The PDK used here is ASAP7 with modified .lib files: the timing, capacitance and power values were changed, while the .lef, .gds and wire RC files are unchanged. All results below are for the modified .lib, and differ from what the original PDK gives.

`src/rtl/pipe_muldiv_pkg.sv`:
```
// Shared types for the multi-cycle multiply/divide unit: operation codes,
// controller states and the divide-by-zero quotient pattern.
package pipe_muldiv_pkg;

  typedef enum logic [2:0] {
    OP_MULT  = 3'd0,
    OP_MULTU = 3'd1,
    OP_DIV   = 3'd2,
    OP_DIVU  = 3'd3,
    OP_MTHI  = 3'd4,
    OP_MTLO  = 3'd5,
    OP_MADD  = 3'd6,
    OP_MSUB  = 3'd7
  } muldiv_op_t;

  typedef enum logic [1:0] {
    ST_IDLE = 2'd0,
    ST_MUL  = 2'd1,
    ST_DIV  = 2'd2,
    ST_FIX  = 2'd3
  } muldiv_state_t;

  // Wide enough for any supported operand width; users slice the low bits.
  localparam int MAX_W = 64;
  localparam logic [MAX_W-1:0] DIV0_QUOT = '1;

endpackage

```
`src/rtl/pipe_muldiv_div_step.sv`:
```
// One restoring-division iteration: shift remainder:quotient left by one,
// trial-subtract the divisor and keep the difference when it is non-negative.
module pipe_div_step #(
  parameter int WIDTH = 32
) (
  input  logic [WIDTH-1:0] rem_i,
  input  logic [WIDTH-1:0] quot_i,
  input  logic [WIDTH-1:0] dvsr_i,
  output logic [WIDTH-1:0] rem_o,
  output logic [WIDTH-1:0] quot_o
);

  logic [WIDTH:0] shifted;
  logic [WIDTH:0] trial;

  always_comb begin
    shifted = {rem_i, quot_i[WIDTH-1]};
    trial   = shifted - {1'b0, dvsr_i};
    if (!trial[WIDTH]) begin
      rem_o  = trial[WIDTH-1:0];
      quot_o = {quot_i[WIDTH-2:0], 1'b1};
    end else begin
      rem_o  = shifted[WIDTH-1:0];
      quot_o = {quot_i[WIDTH-2:0], 1'b0};
    end
  end

endmodule

```
`src/rtl/pipe_muldiv.sv`:
```
// Multi-cycle multiply/divide unit with architectural HI/LO registers.
// Define PIPE_MULDIV_MACC_EN to make MADD/MSUB accumulate into HI/LO.
module pipe_muldiv
  import pipe_muldiv_pkg::*;
#(
  parameter  int WIDTH   = 32,
  parameter  int MUL_LAT = 2,
  localparam int CNT_W   = $clog2(WIDTH + 1)
) (
  input  logic             clk,
  input  logic             reset_n,
  input  logic             waitrequest,
  input  logic             start,
  input  logic [2:0]       op,
  input  logic [WIDTH-1:0] src_a,
  input  logic [WIDTH-1:0] src_b,
  output logic             busy,
  output logic             done,
  output logic             div_zero,
  output logic [WIDTH-1:0] hi,
  output logic [WIDTH-1:0] lo
);

  localparam int PW = 2 * WIDTH;
  localparam logic [WIDTH-1:0] DIV0_Q = DIV0_QUOT[WIDTH-1:0];

  function automatic logic [WIDTH-1:0] neg_w(input logic [WIDTH-1:0] x);
    return (~x) + {{(WIDTH-1){1'b0}}, 1'b1};
  endfunction

  muldiv_state_t    state_q, state_d;
  muldiv_op_t       op_in, op_q, op_d;
  logic [WIDTH-1:0] hi_q, hi_d, lo_q, lo_d;
  logic             done_q, done_d, dz_flag_q, dz_flag_d;
  logic [CNT_W-1:0] cnt_q, cnt_d;
  logic [WIDTH-1:0] rem_q, rem_d, quot_q, quot_d, dvsr_q, dvsr_d, dvdnd_q, dvdnd_d;
  logic             qneg_q, qneg_d, rneg_q, rneg_d, bzero_q, bzero_d;
  logic [WIDTH-1:0] step_rem, step_quot;
  logic             accept;

  logic                    mul_signed, div_signed, a_neg, b_neg;
  logic signed [PW-1:0]    a_ext, b_ext;
  logic        [PW-1:0]    product;
  logic        [WIDTH-1:0] abs_a, abs_b;
  logic        [PW-1:0]    mul_chain_q [MUL_LAT];

  assign op_in  = muldiv_op_t'(op);
  assign accept = start && !waitrequest && (state_q == ST_IDLE);

  // Issue-side operand conditioning
  assign mul_signed = (op_in != OP_MULTU);
  assign a_ext      = mul_signed ? {{WIDTH{src_a[WIDTH-1]}}, src_a} : {{WIDTH{1'b0}}, src_a};
  assign b_ext      = mul_signed ? {{WIDTH{src_b[WIDTH-1]}}, src_b} : {{WIDTH{1'b0}}, src_b};
  assign product    = $unsigned(a_ext * b_ext);

  assign div_signed = (op_in == OP_DIV);
  assign a_neg      = div_signed && src_a[WIDTH-1];
  assign b_neg      = div_signed && src_b[WIDTH-1];
  assign abs_a      = a_neg ? neg_w(src_a) : src_a;
  assign abs_b      = b_neg ? neg_w(src_b) : src_b;

  pipe_div_step #(
    .WIDTH (WIDTH)
  ) u_step (
    .rem_i  (rem_q),
    .quot_i (quot_q),
    .dvsr_i (dvsr_q),
    .rem_o  (step_rem),
    .quot_o (step_quot)
  );

  always_ff @(posedge clk or negedge reset_n) begin
    if (!reset_n) begin
      state_q <= ST_IDLE;
    end else begin
      state_q <= state_d;
    end
  end

  always_comb begin
    state_d = state_q;
    if (!waitrequest) begin
      case (state_q)
        ST_IDLE: begin
          if (accept) begin
            case (op_in)
              OP_MTHI, OP_MTLO: state_d = ST_IDLE;
              OP_DIV, OP_DIVU:  state_d = ST_DIV;
              default:          state_d = ST_MUL;
            endcase
          end
        end
        ST_MUL:  if (cnt_q == '0) state_d = ST_IDLE;
        ST_DIV:  if (cnt_q == CNT_W'(1)) state_d = ST_FIX;
        ST_FIX:  state_d = ST_IDLE;
        default: state_d = ST_IDLE;
      endcase
    end
  end

  always_comb begin
    busy = (state_q != ST_IDLE);
  end

  always_comb begin
    op_d      = op_q;
    hi_d      = hi_q;
    lo_d      = lo_q;
    done_d    = done_q;
    dz_flag_d = dz_flag_q;
    cnt_d     = cnt_q;
    rem_d     = rem_q;
    quot_d    = quot_q;
    dvsr_d    = dvsr_q;
    dvdnd_d   = dvdnd_q;
    qneg_d    = qneg_q;
    rneg_d    = rneg_q;
    bzero_d   = bzero_q;
    if (!waitrequest) begin
      done_d = 1'b0;
      case (state_q)
        ST_IDLE: begin
          if (accept) begin
            op_d      = op_in;
            dz_flag_d = 1'b0;
            case (op_in)
              OP_MTHI: begin
                hi_d   = src_a;
                done_d = 1'b1;
              end
              OP_MTLO: begin
                lo_d   = src_a;
                done_d = 1'b1;
              end
              OP_DIV, OP_DIVU: begin
                rem_d   = '0;
                quot_d  = abs_a;
                dvsr_d  = abs_b;
                dvdnd_d = src_a;
                qneg_d  = a_neg ^ b_neg;
                rneg_d  = a_neg;
                bzero_d = (src_b == '0);
                cnt_d   = CNT_W'(WIDTH);
              end
              default: cnt_d = CNT_W'(MUL_LAT - 1);
            endcase
          end
        end
        ST_MUL: begin
          if (cnt_q == '0) begin
            done_d = 1'b1;
`ifdef PIPE_MULDIV_MACC_EN
            case (op_q)
              OP_MADD: {hi_d, lo_d} = {hi_q, lo_q} + mul_chain_q[MUL_LAT-1];
              OP_MSUB: {hi_d, lo_d} = {hi_q, lo_q} - mul_chain_q[MUL_LAT-1];
              default: {hi_d, lo_d} = mul_chain_q[MUL_LAT-1];
            endcase
`else
            if (op_q == OP_MULT || op_q == OP_MULTU) begin
              {hi_d, lo_d} = mul_chain_q[MUL_LAT-1];
            end
`endif
          end else begin
            cnt_d = cnt_q - CNT_W'(1);
          end
        end
        ST_DIV: begin
          rem_d  = step_rem;
          quot_d = step_quot;
          cnt_d  = cnt_q - CNT_W'(1);
        end
        ST_FIX: begin
          done_d = 1'b1;
          if (bzero_q) begin
            lo_d      = DIV0_Q;
            hi_d      = dvdnd_q;
            dz_flag_d = 1'b1;
          end else begin
            lo_d = qneg_q ? neg_w(quot_q) : quot_q;
            hi_d = rneg_q ? neg_w(rem_q) : rem_q;
          end
        end
        default: ;
      endcase
    end
  end

  // Control and architectural state: reset clears HI/LO and aborts any operation
  always_ff @(posedge clk or negedge reset_n) begin
    if (!reset_n) begin
      hi_q      <= '0;
      lo_q      <= '0;
      done_q    <= 1'b0;
      dz_flag_q <= 1'b0;
      cnt_q     <= '0;
    end else begin
      hi_q      <= hi_d;
      lo_q      <= lo_d;
      done_q    <= done_d;
      dz_flag_q <= dz_flag_d;
      cnt_q     <= cnt_d;
    end
  end

  // Working datapath: only meaningful while the controller says so
  always_ff @(posedge clk) begin
    op_q    <= op_d;
    rem_q   <= rem_d;
    quot_q  <= quot_d;
    dvsr_q  <= dvsr_d;
    dvdnd_q <= dvdnd_d;
    qneg_q  <= qneg_d;
    rneg_q  <= rneg_d;
    bzero_q <= bzero_d;
    if (!waitrequest) begin
      if (accept) mul_chain_q[0] <= product;
      for (int i = 1; i < MUL_LAT; i++) mul_chain_q[i] <= mul_chain_q[i-1];
    end
  end

  assign hi       = hi_q;
  assign lo       = lo_q;
  assign done     = done_q;
  assign div_zero = dz_flag_q;

endmodule
```
`config.mk`:
```
export PLATFORM = asap7
export DESIGN_NAME = pipe_muldiv
export DESIGN_NICKNAME = d
export VERILOG_FILES = /design/src/rtl/pipe_muldiv_pkg.sv /design/src/rtl/pipe_muldiv_div_step.sv /design/src/rtl/pipe_muldiv.sv
export SDC_FILE = /design/constraint.sdc
export NUM_CORES = 2
export LEC_CHECK = 0
export BUFFER_PORTS_ARGS = -buffer_cell BUFx3_ASAP7_75t_R
export CELL_PAD_IN_SITES_DETAIL_PLACEMENT = 0
export CELL_PAD_IN_SITES_GLOBAL_PLACEMENT = 2
export CORE_MARGIN = 1
export CORE_UTILIZATION = 39
export CORNER = TC
export DETAILED_ROUTE_END_ITERATION = 8
export PLACE_DENSITY = 0.75
export SYNTH_ARGS = -nofsm -noshare
export SYNTH_HDL_FRONTEND = slang
export SYNTH_SLANG_ARGS = --single-unit
export TC_NLDM_LIB_FILES = /design/modified/asap7sc7p5t_AO_RVT_TT_nldm_211120.lib /design/modified/asap7sc7p5t_INVBUF_RVT_TT_nldm_220122.lib /design/modified/asap7sc7p5t_OA_RVT_TT_nldm_211120.lib /design/modified/asap7sc7p5t_SIMPLE_RVT_TT_nldm_211120.lib /design/modified/asap7sc7p5t_SEQ_RVT_TT_nldm_220123.lib
export TNS_END_PERCENT = 5
```
`constraint.sdc`:
```
# times in ps, capacitances in fF
create_clock -name clk -period 2760 [get_ports clk]
set_clock_uncertainty 20 [all_clocks]
set_input_delay 276 -clock clk [delete_from_list [all_inputs] [get_ports clk]]
set_output_delay 276 -clock clk [all_outputs]
set_load 5 [all_outputs]
```
`asap7_excerpts/config.mk`:
```
# Excerpt of asap7/config.mk
# The design's config.mk overrides what is set with ?=.
export DONT_USE_CELLS          = *x1p*_ASAP7* *xp*_ASAP7*
export DONT_USE_CELLS          += SDF* ICG*
export PLACE_DENSITY ?= 0.60
export MIN_ROUTING_LAYER       ?= M2
export MIN_CLK_ROUTING_LAYER   ?= M4
export MAX_ROUTING_LAYER       ?= M7
```
`asap7_excerpts/tech.lef`:
```
# Excerpt of asap7/lef/asap7_tech_1x_201209.lef
LAYER M1
  TYPE ROUTING ;
  DIRECTION VERTICAL ;
  PITCH 0.036 ;
  WIDTH 0.018 ;
END M1
LAYER M2
  TYPE ROUTING ;
  DIRECTION HORIZONTAL ;
  WIDTH 0.018 ;
  PITCH 0.045 0.036 ;
END M2
LAYER M3
  TYPE ROUTING ;
  DIRECTION VERTICAL ;
  PITCH 0.036 ;
  WIDTH 0.018 ;
END M3
LAYER M4
  TYPE ROUTING ;
  DIRECTION HORIZONTAL ;
  PITCH 0.048 ;
  WIDTH 0.024 ;
END M4
LAYER M5
  TYPE ROUTING ;
  DIRECTION VERTICAL ;
  PITCH 0.048 ;
  WIDTH 0.024 ;
END M5
LAYER M6
  TYPE ROUTING ;
  DIRECTION HORIZONTAL ;
  PITCH 0.064 ;
  WIDTH 0.032 ;
END M6
LAYER M7
  TYPE ROUTING ;
  DIRECTION VERTICAL ;
  PITCH 0.064 ;
  WIDTH 0.032 ;
  TYPE ROUTING ;
  DIRECTION VERTICAL ;
END M7
# Excerpt of asap7/lef/asap7sc7p5t_28_R_1x_220121a.lef
SITE asap7sc7p5t
  CLASS CORE ;
  SIZE 0.054 BY 0.270 ;
END asap7sc7p5t
```
`asap7_excerpts/setRC.tcl`:
```
# Excerpt of asap7/setRC.tcl
# Resistance in kohm and capacitance in fF, per um of wire. Final timing uses extracted values instead.
set_layer_rc -layer M2 -resistance 4.62311E-02 -capacitance 1.84542E-01
set_layer_rc -layer M3 -resistance 3.63251E-02 -capacitance 1.53955E-01
set_layer_rc -layer M4 -resistance 2.03083E-02 -capacitance 1.89434E-01
set_layer_rc -layer M5 -resistance 1.93005E-02 -capacitance 1.71593E-01
set_layer_rc -layer M6 -resistance 1.18619E-02 -capacitance 1.76146E-01
set_layer_rc -layer M7 -resistance 1.25311E-02 -capacitance 1.47030E-01
set_wire_rc -signal -resistance 3.23151E-02 -capacitance 1.73323E-01
set_wire_rc -clock -resistance 5.13971E-02 -capacitance 1.44549E-01
```
`asap7_excerpts/modified/cells.lib`:
```
/* modified .lib: these are not the original PDK's values */
/* An excerpt, not the whole library; the values are the modified ones that the flow read. It holds,
   for a selection of cell families, the type with the most instances after synthesis. Some cells of
   the worst setup path after layout are included. Delay tables are given for some arcs of that
   path, cut to the rows and columns near its slews and loads. Of an arc's conditions, only those
   that set its delay on the path are kept. Further tables are examples, with their first few index
   points only. Units and nominal conditions, the same in each file, are given once. Other cells,
   attributes and tables are omitted. */
/* /design/modified/asap7sc7p5t_AO_RVT_TT_nldm_211120.lib (modified) */
library (asap7sc7p5t_AO_RVT_TT_nldm_211120) {
  delay_model : table_lookup;
  capacitive_load_unit (1,ff);
  leakage_power_unit : "1pW";
  time_unit : "1ps";
  voltage_unit : "1V";
  nom_voltage : 0.7;
  lu_table_template (delay_template_7x7_x1) {
    variable_1 : input_net_transition;
    variable_2 : total_output_net_capacitance;
  }
  cell (AO21x1_ASAP7_75t_R) {
    area : 0.08748;
    leakage_power () {
      value : 291.199;
    }
    pin (Y) {
      direction : output;
      function : "(A1 * A2) + (B)";
      timing () {
        related_pin : "B";
        timing_sense : positive_unate;
        timing_type : combinational;
        when : "(!A1 * A2)";
        cell_fall (delay_template_7x7_x1) {
          index_1 ("10, 20");
          index_2 ("0.72, 1.44");
          values ( \
            "24.4848, 27.872", \
            "27.3253, 30.6899" \
          );
        }
      }
    }
    pin (A1) {
      direction : input;
      capacitance : 0.722832;
    }
    pin (A2) {
      direction : input;
      capacitance : 0.741026;
    }
    pin (B) {
      direction : input;
      capacitance : 0.741958;
    }
  }
}
/* /design/modified/asap7sc7p5t_INVBUF_RVT_TT_nldm_220122.lib (modified) */
library (asap7sc7p5t_INVBUF_RVT_TT_nldm_211120) {
  lu_table_template (delay_template_7x7_x1) {
    variable_1 : input_net_transition;
    variable_2 : total_output_net_capacitance;
  }
  power_lut_template (power_template_7x7_x1) {
    variable_1 : input_transition_time;
    variable_2 : total_output_net_capacitance;
  }
  cell (BUFx2_ASAP7_75t_R) {
    area : 0.0729;
    leakage_power () {
      value : 301.501;
    }
    pin (Y) {
      direction : output;
      function : "A";
    }
    pin (A) {
      direction : input;
      capacitance : 0.566336;
    }
  }
  cell (BUFx3_ASAP7_75t_R) {
    area : 0.08748;
    pin (Y) {
      direction : output;
      function : "A";
      timing () {
        related_pin : "A";
        timing_sense : positive_unate;
        timing_type : combinational;
        cell_fall (delay_template_7x7_x1) {
          index_1 ("5, 10");
          index_2 ("2.88, 5.76");
          values ( \
            "14.9047, 17.8741", \
            "16.2475, 19.2156" \
          );
        }
      }
    }
    pin (A) {
      direction : input;
      capacitance : 0.667365;
    }
  }
  cell (INVx1_ASAP7_75t_R) {
    area : 0.04374;
    leakage_power () {
      value : 58.8326;
    }
    pin (Y) {
      direction : output;
      function : "!A";
      timing () {
        related_pin : "A";
        timing_sense : negative_unate;
        timing_type : combinational;
        cell_fall (delay_template_7x7_x1) {
          index_1 ("10, 20, 40");
          index_2 ("0.72, 1.44");
          values ( \
            "8.09867, 10.6676", \
            "10.6114, 14.043", \
            "13.9325, 18.7137" \
          );
        }
      }
      internal_power () {
        related_pin : "A";
        rise_power (power_template_7x7_x1) {
          index_1 ("5, 10, 20");
          index_2 ("0.72, 1.44");
          values ( \
            "0.188443, 0.193373", \
            "0.180167, 0.184819", \
            "0.177266, 0.180206" \
          );
        }
      }
    }
    pin (A) {
      direction : input;
      capacitance : 0.743914;
    }
  }
}
/* /design/modified/asap7sc7p5t_OA_RVT_TT_nldm_211120.lib (modified) */
library (asap7sc7p5t_OA_RVT_TT_nldm_211120) {
  lu_table_template (delay_template_7x7_x1) {
    variable_1 : input_net_transition;
    variable_2 : total_output_net_capacitance;
  }
  cell (OA21x2_ASAP7_75t_R) {
    area : 0.10206;
    leakage_power () {
      value : 225.834;
    }
    pin (Y) {
      direction : output;
      function : "(A1 * B) + (A2 * B)";
      timing () {
        related_pin : "A1";
        timing_sense : positive_unate;
        timing_type : combinational;
        cell_rise (delay_template_7x7_x1) {
          index_1 ("20, 40");
          index_2 ("1.44, 2.88");
          values ( \
            "27.1454, 30.9459", \
            "32.9917, 36.8744" \
          );
        }
      }
    }
    pin (A1) {
      direction : input;
      capacitance : 0.643433;
    }
    pin (A2) {
      direction : input;
      capacitance : 0.678474;
    }
    pin (B) {
      direction : input;
      capacitance : 0.664279;
    }
  }
}
/* /design/modified/asap7sc7p5t_SIMPLE_RVT_TT_nldm_211120.lib (modified) */
library (asap7sc7p5t_SIMPLE_RVT_TT_nldm_211120) {
  lu_table_template (delay_template_7x7_x1) {
    variable_1 : input_net_transition;
    variable_2 : total_output_net_capacitance;
  }
  power_lut_template (power_template_7x7_x1) {
    variable_1 : input_transition_time;
    variable_2 : total_output_net_capacitance;
  }
  cell (AND2x2_ASAP7_75t_R) {
    area : 0.08748;
    leakage_power () {
      value : 209.7;
    }
    pin (Y) {
      direction : output;
      function : "(A * B)";
      timing () {
        related_pin : "A";
        timing_sense : positive_unate;
        timing_type : combinational;
        cell_rise (delay_template_7x7_x1) {
          index_1 ("5, 10");
          index_2 ("1.44, 2.88, 5.76");
          values ( \
            "21.3875, 25.3314, 32.1834", \
            "22.7207, 26.6527, 33.5311" \
          );
        }
      }
      internal_power () {
        related_pin : "B";
        rise_power (power_template_7x7_x1) {
          index_1 ("5, 10");
          index_2 ("1.44, 2.88, 5.76");
          values ( \
            "0.208365, 0.217799, 0.227458", \
            "0.204341, 0.21367, 0.223551" \
          );
        }
      }
    }
    pin (A) {
      direction : input;
      capacitance : 0.488159;
    }
    pin (B) {
      direction : input;
      capacitance : 0.531585;
    }
  }
  cell (FAx1_ASAP7_75t_R) {
    area : 0.20412;
    leakage_power () {
      value : 265.236;
    }
    pin (CON) {
      direction : output;
      function : "(!A * !B) + (!A * !CI) + (!B * !CI)";
      internal_power () {
        related_pin : "CI";
        when : "(!A * B)";
        rise_power (power_template_7x7_x1) {
          index_1 ("5, 10, 20");
          index_2 ("0.72, 1.44, 2.88");
          values ( \
            "0.204339, 0.205133, 0.205884", \
            "0.202894, 0.203592, 0.204517", \
            "0.198483, 0.200602, 0.201912" \
          );
        }
      }
    }
    pin (SN) {
      direction : output;
      function : "(A * B * !CI) + (A * !B * CI) + (!A * B * CI) + (!A * !B * !CI)";
      timing () {
        related_pin : "A";
        timing_sense : non_unate;
        timing_type : combinational;
        cell_fall (delay_template_7x7_x1) {
          index_1 ("20, 40");
          index_2 ("0.72, 1.44, 2.88, 5.76");
          values ( \
            "45.0798, 59.7515, 88.71, 146.328", \
            "50.3881, 65.3087, 94.4233, 152.086" \
          );
        }
      }
    }
    pin (A) {
      direction : input;
      capacitance : 2.32024;
    }
    pin (B) {
      direction : input;
      capacitance : 2.53582;
    }
    pin (CI) {
      direction : input;
      capacitance : 1.89796;
    }
  }
  cell (NAND2x1_ASAP7_75t_R) {
    area : 0.08748;
    leakage_power () {
      value : 122.256;
    }
    pin (Y) {
      direction : output;
      function : "(!A) + (!B)";
      timing () {
        related_pin : "B";
        timing_sense : negative_unate;
        timing_type : combinational;
        cell_fall (delay_template_7x7_x1) {
          index_1 ("80, 160, 320");
          index_2 ("2.88, 5.76");
          values ( \
            "39.0265, 55.9664", \
            "50.0048, 73.2004", \
            "61.9519, 93.8804" \
          );
        }
      }
    }
    pin (A) {
      direction : input;
      capacitance : 1.36645;
    }
    pin (B) {
      direction : input;
      capacitance : 1.36666;
    }
  }
  cell (NOR2x1_ASAP7_75t_R) {
    area : 0.08748;
    leakage_power () {
      value : 145.251;
    }
    pin (Y) {
      direction : output;
      function : "(!A * !B)";
      timing () {
        related_pin : "A";
        timing_sense : negative_unate;
        timing_type : combinational;
        cell_rise (delay_template_7x7_x1) {
          index_1 ("5, 10");
          index_2 ("0.72, 1.44");
          values ( \
            "12.3449, 16.0767", \
            "14.3448, 18.1061" \
          );
        }
      }
    }
    pin (A) {
      direction : input;
      capacitance : 1.1816;
    }
    pin (B) {
      direction : input;
      capacitance : 1.20027;
    }
  }
  cell (OR3x1_ASAP7_75t_R) {
    area : 0.08748;
    leakage_power () {
      value : 155.095;
    }
    pin (Y) {
      direction : output;
      function : "(A) + (B) + (C)";
      timing () {
        related_pin : "C";
        timing_sense : positive_unate;
        timing_type : combinational;
        cell_fall (delay_template_7x7_x1) {
          index_1 ("5, 10, 20");
          index_2 ("0.72, 1.44");
          values ( \
            "29.9178, 33.7432", \
            "31.1092, 34.9578", \
            "33.3439, 37.1871" \
          );
        }
      }
    }
    pin (A) {
      direction : input;
      capacitance : 0.697981;
    }
    pin (B) {
      direction : input;
      capacitance : 0.652613;
    }
    pin (C) {
      direction : input;
      capacitance : 0.652951;
    }
  }
  cell (TIEHIx1_ASAP7_75t_R) {
    area : 0.04374;
    leakage_power () {
      value : 1.2451;
    }
    pin (H) {
      direction : output;
      function : "1";
    }
  }
  cell (XNOR2x2_ASAP7_75t_R) {
    area : 0.16038;
    leakage_power () {
      value : 562.958;
    }
    pin (Y) {
      direction : output;
      function : "(A * B) + (!A * !B)";
    }
    pin (A) {
      direction : input;
      capacitance : 1.30336;
    }
    pin (B) {
      direction : input;
      capacitance : 1.26007;
    }
  }
  cell (XOR2x2_ASAP7_75t_R) {
    area : 0.16038;
    pin (Y) {
      direction : output;
      function : "(A * !B) + (!A * B)";
      timing () {
        related_pin : "A";
        timing_sense : positive_unate;
        timing_type : combinational;
        when : "!B";
        cell_fall (delay_template_7x7_x1) {
          index_1 ("80, 160, 320");
          index_2 ("5.76, 11.52, 23.04");
          values ( \
            "51.4666, 60.8837, 78.2016", \
            "64.3253, 73.8336, 91.2294", \
            "82.2229, 92.1096, 109.591" \
          );
        }
      }
    }
    pin (A) {
      direction : input;
      capacitance : 1.23392;
    }
    pin (B) {
      direction : input;
      capacitance : 1.30252;
    }
  }
}
/* /design/modified/asap7sc7p5t_SEQ_RVT_TT_nldm_220123.lib (modified) */
library (asap7sc7p5t_SEQ_RVT_TT_nldm_220123) {
  lu_table_template (delay_template_7x7) {
    variable_1 : input_net_transition;
    variable_2 : total_output_net_capacitance;
  }
  cell (DFFHQNx1_ASAP7_75t_R) {
    area : 0.2916;
    leakage_power () {
      value : 261.9;
    }
    pin (QN) {
      direction : output;
      function : "IQN";
      timing () {
        related_pin : "CLK";
        timing_sense : non_unate;
        timing_type : rising_edge;
        cell_rise (delay_template_7x7) {
          index_1 ("5, 10");
          index_2 ("0.72, 1.44");
          values ( \
            "38.915, 42.9596", \
            "40.3474, 44.3965" \
          );
        }
      }
    }
    pin (CLK) {
      direction : input;
      capacitance : 0.645641;
    }
    pin (D) {
      direction : input;
      capacitance : 0.759998;
    }
    ff (IQN,IQNN) {
      clocked_on : "CLK";
      next_state : "!D";
    }
  }
}
```
Results with the modified .lib:
The excerpt's cells in the synthesized netlist:

Cells by type
* INVx1: count 2301, total area 100.646 um^2
* FAx1: count 1231, total area 251.272 um^2
* AND2x2: count 1218, total area 106.551 um^2
* XNOR2x2: count 577, total area 92.539 um^2
* BUFx2: count 497, total area 36.231 um^2
* NAND2x1: count 359, total area 31.405 um^2
* OA21x2: count 275, total area 28.066 um^2
* DFFHQNx1: count 261, total area 76.108 um^2
* XOR2x2: count 261, total area 41.859 um^2
* AO21x1: count 232, total area 20.295 um^2
* NOR2x1: count 174, total area 15.222 um^2
* OR3x1: count 134, total area 11.722 um^2
* BUFx3: count 3, total area 0.262 um^2
* TIEHIx1: count 1, total area 0.044 um^2
* other types (29): count 1058, total area 142.709 um^2
* total: count 8582, total area 954.932 um^2

Worst setup path after layout, arc by arc:

Loads are pin plus wire capacitance. Wire resistance can move a delay away from a plain table lookup.

* path kind: input -> register
* arrival at the input port: 276.0 ps

Arcs
* BUFx3: pins A to Y, edge in and out fall to fall, wire delay to the input 0.1 ps, input slew 0.3 ps, fanout 5, load capacitance 4.57 fF, arc delay 15.0 ps
* INVx1: pins A to Y, edge in and out fall to rise, wire delay to the input 0.8 ps, input slew 12.9 ps, fanout 4, load capacitance 3.54 fF, arc delay 22.0 ps
* OA31x2: pins A2 to Y, edge in and out rise to rise, wire delay to the input 0.2 ps, input slew 36.7 ps, fanout 1, load capacitance 0.84 fF, arc delay 35.7 ps
* BUFx3: pins A to Y, edge in and out rise to rise, wire delay to the input 0.1 ps, input slew 12.0 ps, fanout 38, load capacitance 35.27 fF, arc delay 29.4 ps
* BUFx3: pins A to Y, edge in and out rise to rise, wire delay to the input 32.5 ps, input slew 132.5 ps, fanout 47, load capacitance 43.86 fF, arc delay 64.6 ps
* NAND2x1: pins B to Y, edge in and out rise to fall, wire delay to the input 8.9 ps, input slew 121.5 ps, fanout 2, load capacitance 3.27 fF, arc delay 47.4 ps
* FAx1: pins A to CON, edge in and out fall to rise, wire delay to the input 0.2 ps, input slew 60.8 ps, fanout 4, load capacitance 8.05 fF, arc delay 98.7 ps
* FAx1: pins CON to SN, edge in and out rise to fall, wire delay to the input 0.0 ps, input slew 173.3 ps, fanout 2, load capacitance 3.05 fF, arc delay 61.2 ps
* INVx1: pins A to Y, edge in and out fall to rise, wire delay to the input 0.3 ps, input slew 99.5 ps, fanout 3, load capacitance 6.60 fF, arc delay 66.0 ps
* FAx1: pins B to SN, edge in and out rise to fall, wire delay to the input 0.3 ps, input slew 82.9 ps, fanout 3, load capacitance 5.95 fF, arc delay 168.5 ps
* FAx1: pins B to SN, edge in and out fall to fall, wire delay to the input 0.4 ps, input slew 186.7 ps, fanout 1, load capacitance 2.69 fF, arc delay 132.4 ps
* FAx1: pins A to CON, edge in and out fall to rise, wire delay to the input 0.3 ps, input slew 96.7 ps, fanout 1, load capacitance 2.73 fF, arc delay 62.4 ps
* [... 9 more ...]
* FAx1: pins A to SN, edge in and out rise to fall, wire delay to the input 0.2 ps, input slew 30.4 ps, fanout 1, load capacitance 1.01 fF, arc delay 53.7 ps
* INVx1: pins A to Y, edge in and out fall to rise, wire delay to the input 0.1 ps, input slew 37.6 ps, fanout 1, load capacitance 2.37 fF, arc delay 25.9 ps
* FAx1: pins A to SN, edge in and out rise to fall, wire delay to the input 0.1 ps, input slew 31.4 ps, fanout 4, load capacitance 4.15 fF, arc delay 115.7 ps
* XOR2x2: pins A to Y, edge in and out fall to fall, wire delay to the input 0.6 ps, input slew 138.2 ps, fanout 5, load capacitance 6.27 fF, arc delay 61.4 ps
* NAND2x1: pins A to Y, edge in and out fall to rise, wire delay to the input 0.3 ps, input slew 28.2 ps, fanout 2, load capacitance 1.36 fF, arc delay 27.4 ps
* OA21x2: pins A1 to Y, edge in and out rise to rise, wire delay to the input 0.1 ps, input slew 29.0 ps, fanout 1, load capacitance 1.32 fF, arc delay 29.4 ps
* MAJx2: pins C to Y, edge in and out rise to rise, wire delay to the input 0.1 ps, input slew 12.5 ps, fanout 1, load capacitance 1.29 fF, arc delay 26.3 ps
* MAJx2: pins C to Y, edge in and out rise to rise, wire delay to the input 0.1 ps, input slew 16.3 ps, fanout 2, load capacitance 1.53 fF, arc delay 28.0 ps
* INVx1: pins A to Y, edge in and out rise to fall, wire delay to the input 0.1 ps, input slew 17.4 ps, fanout 1, load capacitance 0.70 fF, arc delay 9.9 ps
* OR3x1: pins C to Y, edge in and out fall to fall, wire delay to the input 0.0 ps, input slew 10.0 ps, fanout 1, load capacitance 0.91 fF, arc delay 32.1 ps
* AO21x1: pins B to Y, edge in and out fall to fall, wire delay to the input 0.1 ps, input slew 16.2 ps, fanout 1, load capacitance 0.51 fF, arc delay 25.2 ps
* OA211x2: pins B to Y, edge in and out fall to fall, wire delay to the input 0.0 ps, input slew 9.8 ps, fanout 1, load capacitance 0.80 fF, arc delay 36.7 ps

* data arrival time: 1971.5 ps
* data required time: 2801.9 ps
* path slack: 830.4 ps

Results with the modified .lib:
==> reports/results.ini <==
[timing]
worst_slew_pin_slew_ps = 381
timing.setup.tns_ps = 0
finalMaxSlewViolations = 42
period_needed_ps = 1930
layout_setup_ws_ps = 830
hold_viol = 0
min_period_over_period_pct = 69.9
clock.fmax_mhz = 518
relSlewSlack_pct = -19.2
setup_viol = 0
rsz0062_at_grt = false

[placement]
post-place-ws_ps = 787
routabilityCongestion = 0.622
dp_hpwl_mm = 22.3
port_buffers = 137

[setup_path]
worst_r2r_endpoint = rem_q[2]$_SDFFCE_PN0P_
crit_path_end_kind = register
cp.arrival_ps = 1972
r2r_slack_ps = 2028
worstReg2RegStart = quot_q[31]$_DFFE_PP_
cp_slowest_cell = FAx1
critPathMaxStageDelay_ps = 169
rr_worst_depth = 14
critical_path_class = in -> reg
critPathMaxFanout = 47
cp_common_cell = FAx1
crit_buf_inv = 11
critPathLaunchType = input port
critPathTopFamily = adder cells
cp.required_ps = 2802

[layout]
drive_gt1_share_pct = 36.1
fin_nets = 9698
num_antenna_cells = 0
seq_area_sq_um = 104
multi_input_area_sq_um = 713
num-fill-cells = 12900
area_growth_pct = 1.30

[clock_tree]
cts_hold_buf = 0
clk_latency_ps = 70
clk_pin_slew_worst_paths_ps = 17
cts-root-buf = BUFx16f
htreeDepth = 1
cts_buffer_depth = 3
clock-sinks = 335
cts-resized-gates = 0
cts_setup_buffers = 0
cts_buffers = 22
cts_tree = done

[grt]
grt_overflow = 0
grt_pass1_vias = 62200
grt_max_degree = 96
grt_pass1_wl_mm = 40.4
grt_use_total_pct = 12.6

[flow_run]
maxCapViolCount = 0

[floorplanning]
die_x_um = 51.5
dieArea_sq_um = 2650
boundaryPins = 138
core_area_sq_um = 2430
rows = 182
start_util_pct = 39.3
die_h_um = 51.5

[synthesis]
synth_flop_cell = DFFHQNx1
synth_warnings = 1
synth_area_leader_cell = FAx1
ys_seq_elements = 335
synth_cells = 8582
netlist_area_sq_um = 955
synth.most_common_cell = INVx1
synth.avg_cell_area_sq_um = 0.111
synth_common_cells = INVx1, FAx1, AND2x2, XNOR2x2, BUFx2
synth.area.top_cells = FAx1, AND2x2, INVx1
ys_async_sr_fraction_pct = 22.1
seq_area_frac_synth_pct = 10.9
synth.distinct_cells = 43
synth_top_area_share_pct = 26.3

[run_status]
failed_checks = max-slew violations
outcome = finished with violations

[route]
antenna_left = 0
drtIter0Drc = 1621
post_drt_wl_per_cell_um = 3.15
drc = 0
dr_wl_m4_mm = 2.71
drt-vias-per-instance = 7.64
drt_pass1_iterations = 4
wl_m3_mm = 13.9
drt-m2-wl_mm = 10.9
wl_mm = 27.9
vias = 67700

[min_path]
hold_depth = 1
hold_start = mul_chain_q[0][27]$_DFFE_PP_
min_path_type = reg -> reg
hold_path_end = mul_chain_q[0][91]$_DFFE_PN_

==> state kept, by name, summed over array words and instances, names as in the netlist <==
register,cells
mul_chain_q,128
rneg_q,1
done,1
dvsr_q,32
dvdnd_q,32
div_zero,1
op_q,2
quot_q,32
state_q,2
hi,32
bzero_q,1
qneg_q,1
cnt_q,6
lo,32
rem_q,32
==> cell type report <==
class | count | share of cell area (%)
multi-input cells | 5442 | 73.7
clock buffers | 29 | 1.18
flip-flops and latches | 335 | 10.8
well taps | 456 | 1.37
tie cells | 74 | 0.335
clock inverters | 11 | 0.160
inverters | 2301 | 10.4
repair buffers | 220 | 2.04
==> cells by family after synthesis <==
kind of cell / count (synthesis) / share of synthesized area (%)
flip-flops: 335 / 10.9
buffers and inverters: 2804 / 14.4
XOR/XNOR: 838 / 14.1
AND/OR/NAND/NOR: 2175 / 20.1
other: 1 / 0.00458
adder cells (fa/ha/maj): 1431 / 29.1
AO/OA/AOI/OAI: 998 / 11.5
==> worst max-delay path by stage <==
| stage | endpoint | depth (start not counted) | startpoint | slack, ps |
|---|---|---|---|---|
| 2_1_floorplan | mul_chain_q[0][62]$_DFFE_PP_ | 37 | op[1] | 756 |
| 3_3_place_gp | mul_chain_q[0][62]$_DFFE_PP_ | 31 | op[0] | 800 |
| 3_5_place_dp | mul_chain_q[0][62]$_DFFE_PP_ | 31 | op[0] | 787 |
| 4_1_cts | mul_chain_q[0][62]$_DFFE_PP_ | 31 | op[0] | 857 |
| 5_1_grt | mul_chain_q[0][62]$_DFFE_PP_ | 31 | op[0] | 771 |
| 6_report | mul_chain_q[0][62]$_DFFE_PP_ | 31 | op[0] | 830 |
==> routing by layer <==
| metal | share of wire, % | GRT usage [%] |
|---|---|---|
| M7 | 0 | 0 |
| M6 | 0 | 0 |
| M5 | 1.5 | 1.26 |
| M4 | 9.7 | 2.74 |
| M3 | 50 | 26.2 |
| M2 | 39 | 30.8 |
==> through the flow <==
step | cells | utilization, % | hold slack, ps | instance area, sq um
after global placement | 8826 | 39.3 | 30.2 | 954
after floorplan | 8655 | - | 28.4 | 958
final | 8868 | 39.8 | 28.6 | 967
after detailed placement | 8828 | 39.3 | 30.4 | 954
after CTS | 8868 | 39.8 | 27.2 | 967
after global routing | 8868 | 39.8 | 29.4 | 967
==> placed cells by master (no fill, tap or decap), types with 21 or more instances in the layout <==
| cell | instances |
|---|---|
| INVx1 | 2299 |
| FAx1 | 1231 |
| AND2x2 | 1218 |
| XNOR2x2 | 577 |
| NAND2x1 | 359 |
| OA21x2 | 275 |
| XOR2x2 | 261 |
| DFFHQNx1 | 260 |
| AO21x1 | 231 |
| BUFx3 | 212 |
| MAJx2 | 200 |
| NOR2x1 | 174 |
| AOI21x1 | 167 |
| AND3x1 | 144 |
| OR3x1 | 134 |
| OA211x2 | 121 |
| OR2x2 | 94 |
| DFFASRHQNx1 | 74 |
| TIEHIx1 | 74 |
| OAI21x1 | 66 |
| AO32x1 | 40 |
| BUFx24 | 23 |
| AOI22x1 | 21 |
Power is left out: the tool's default activity adds up to more than one toggle a clock period on the data nets, which glitch-free logic cannot reach.
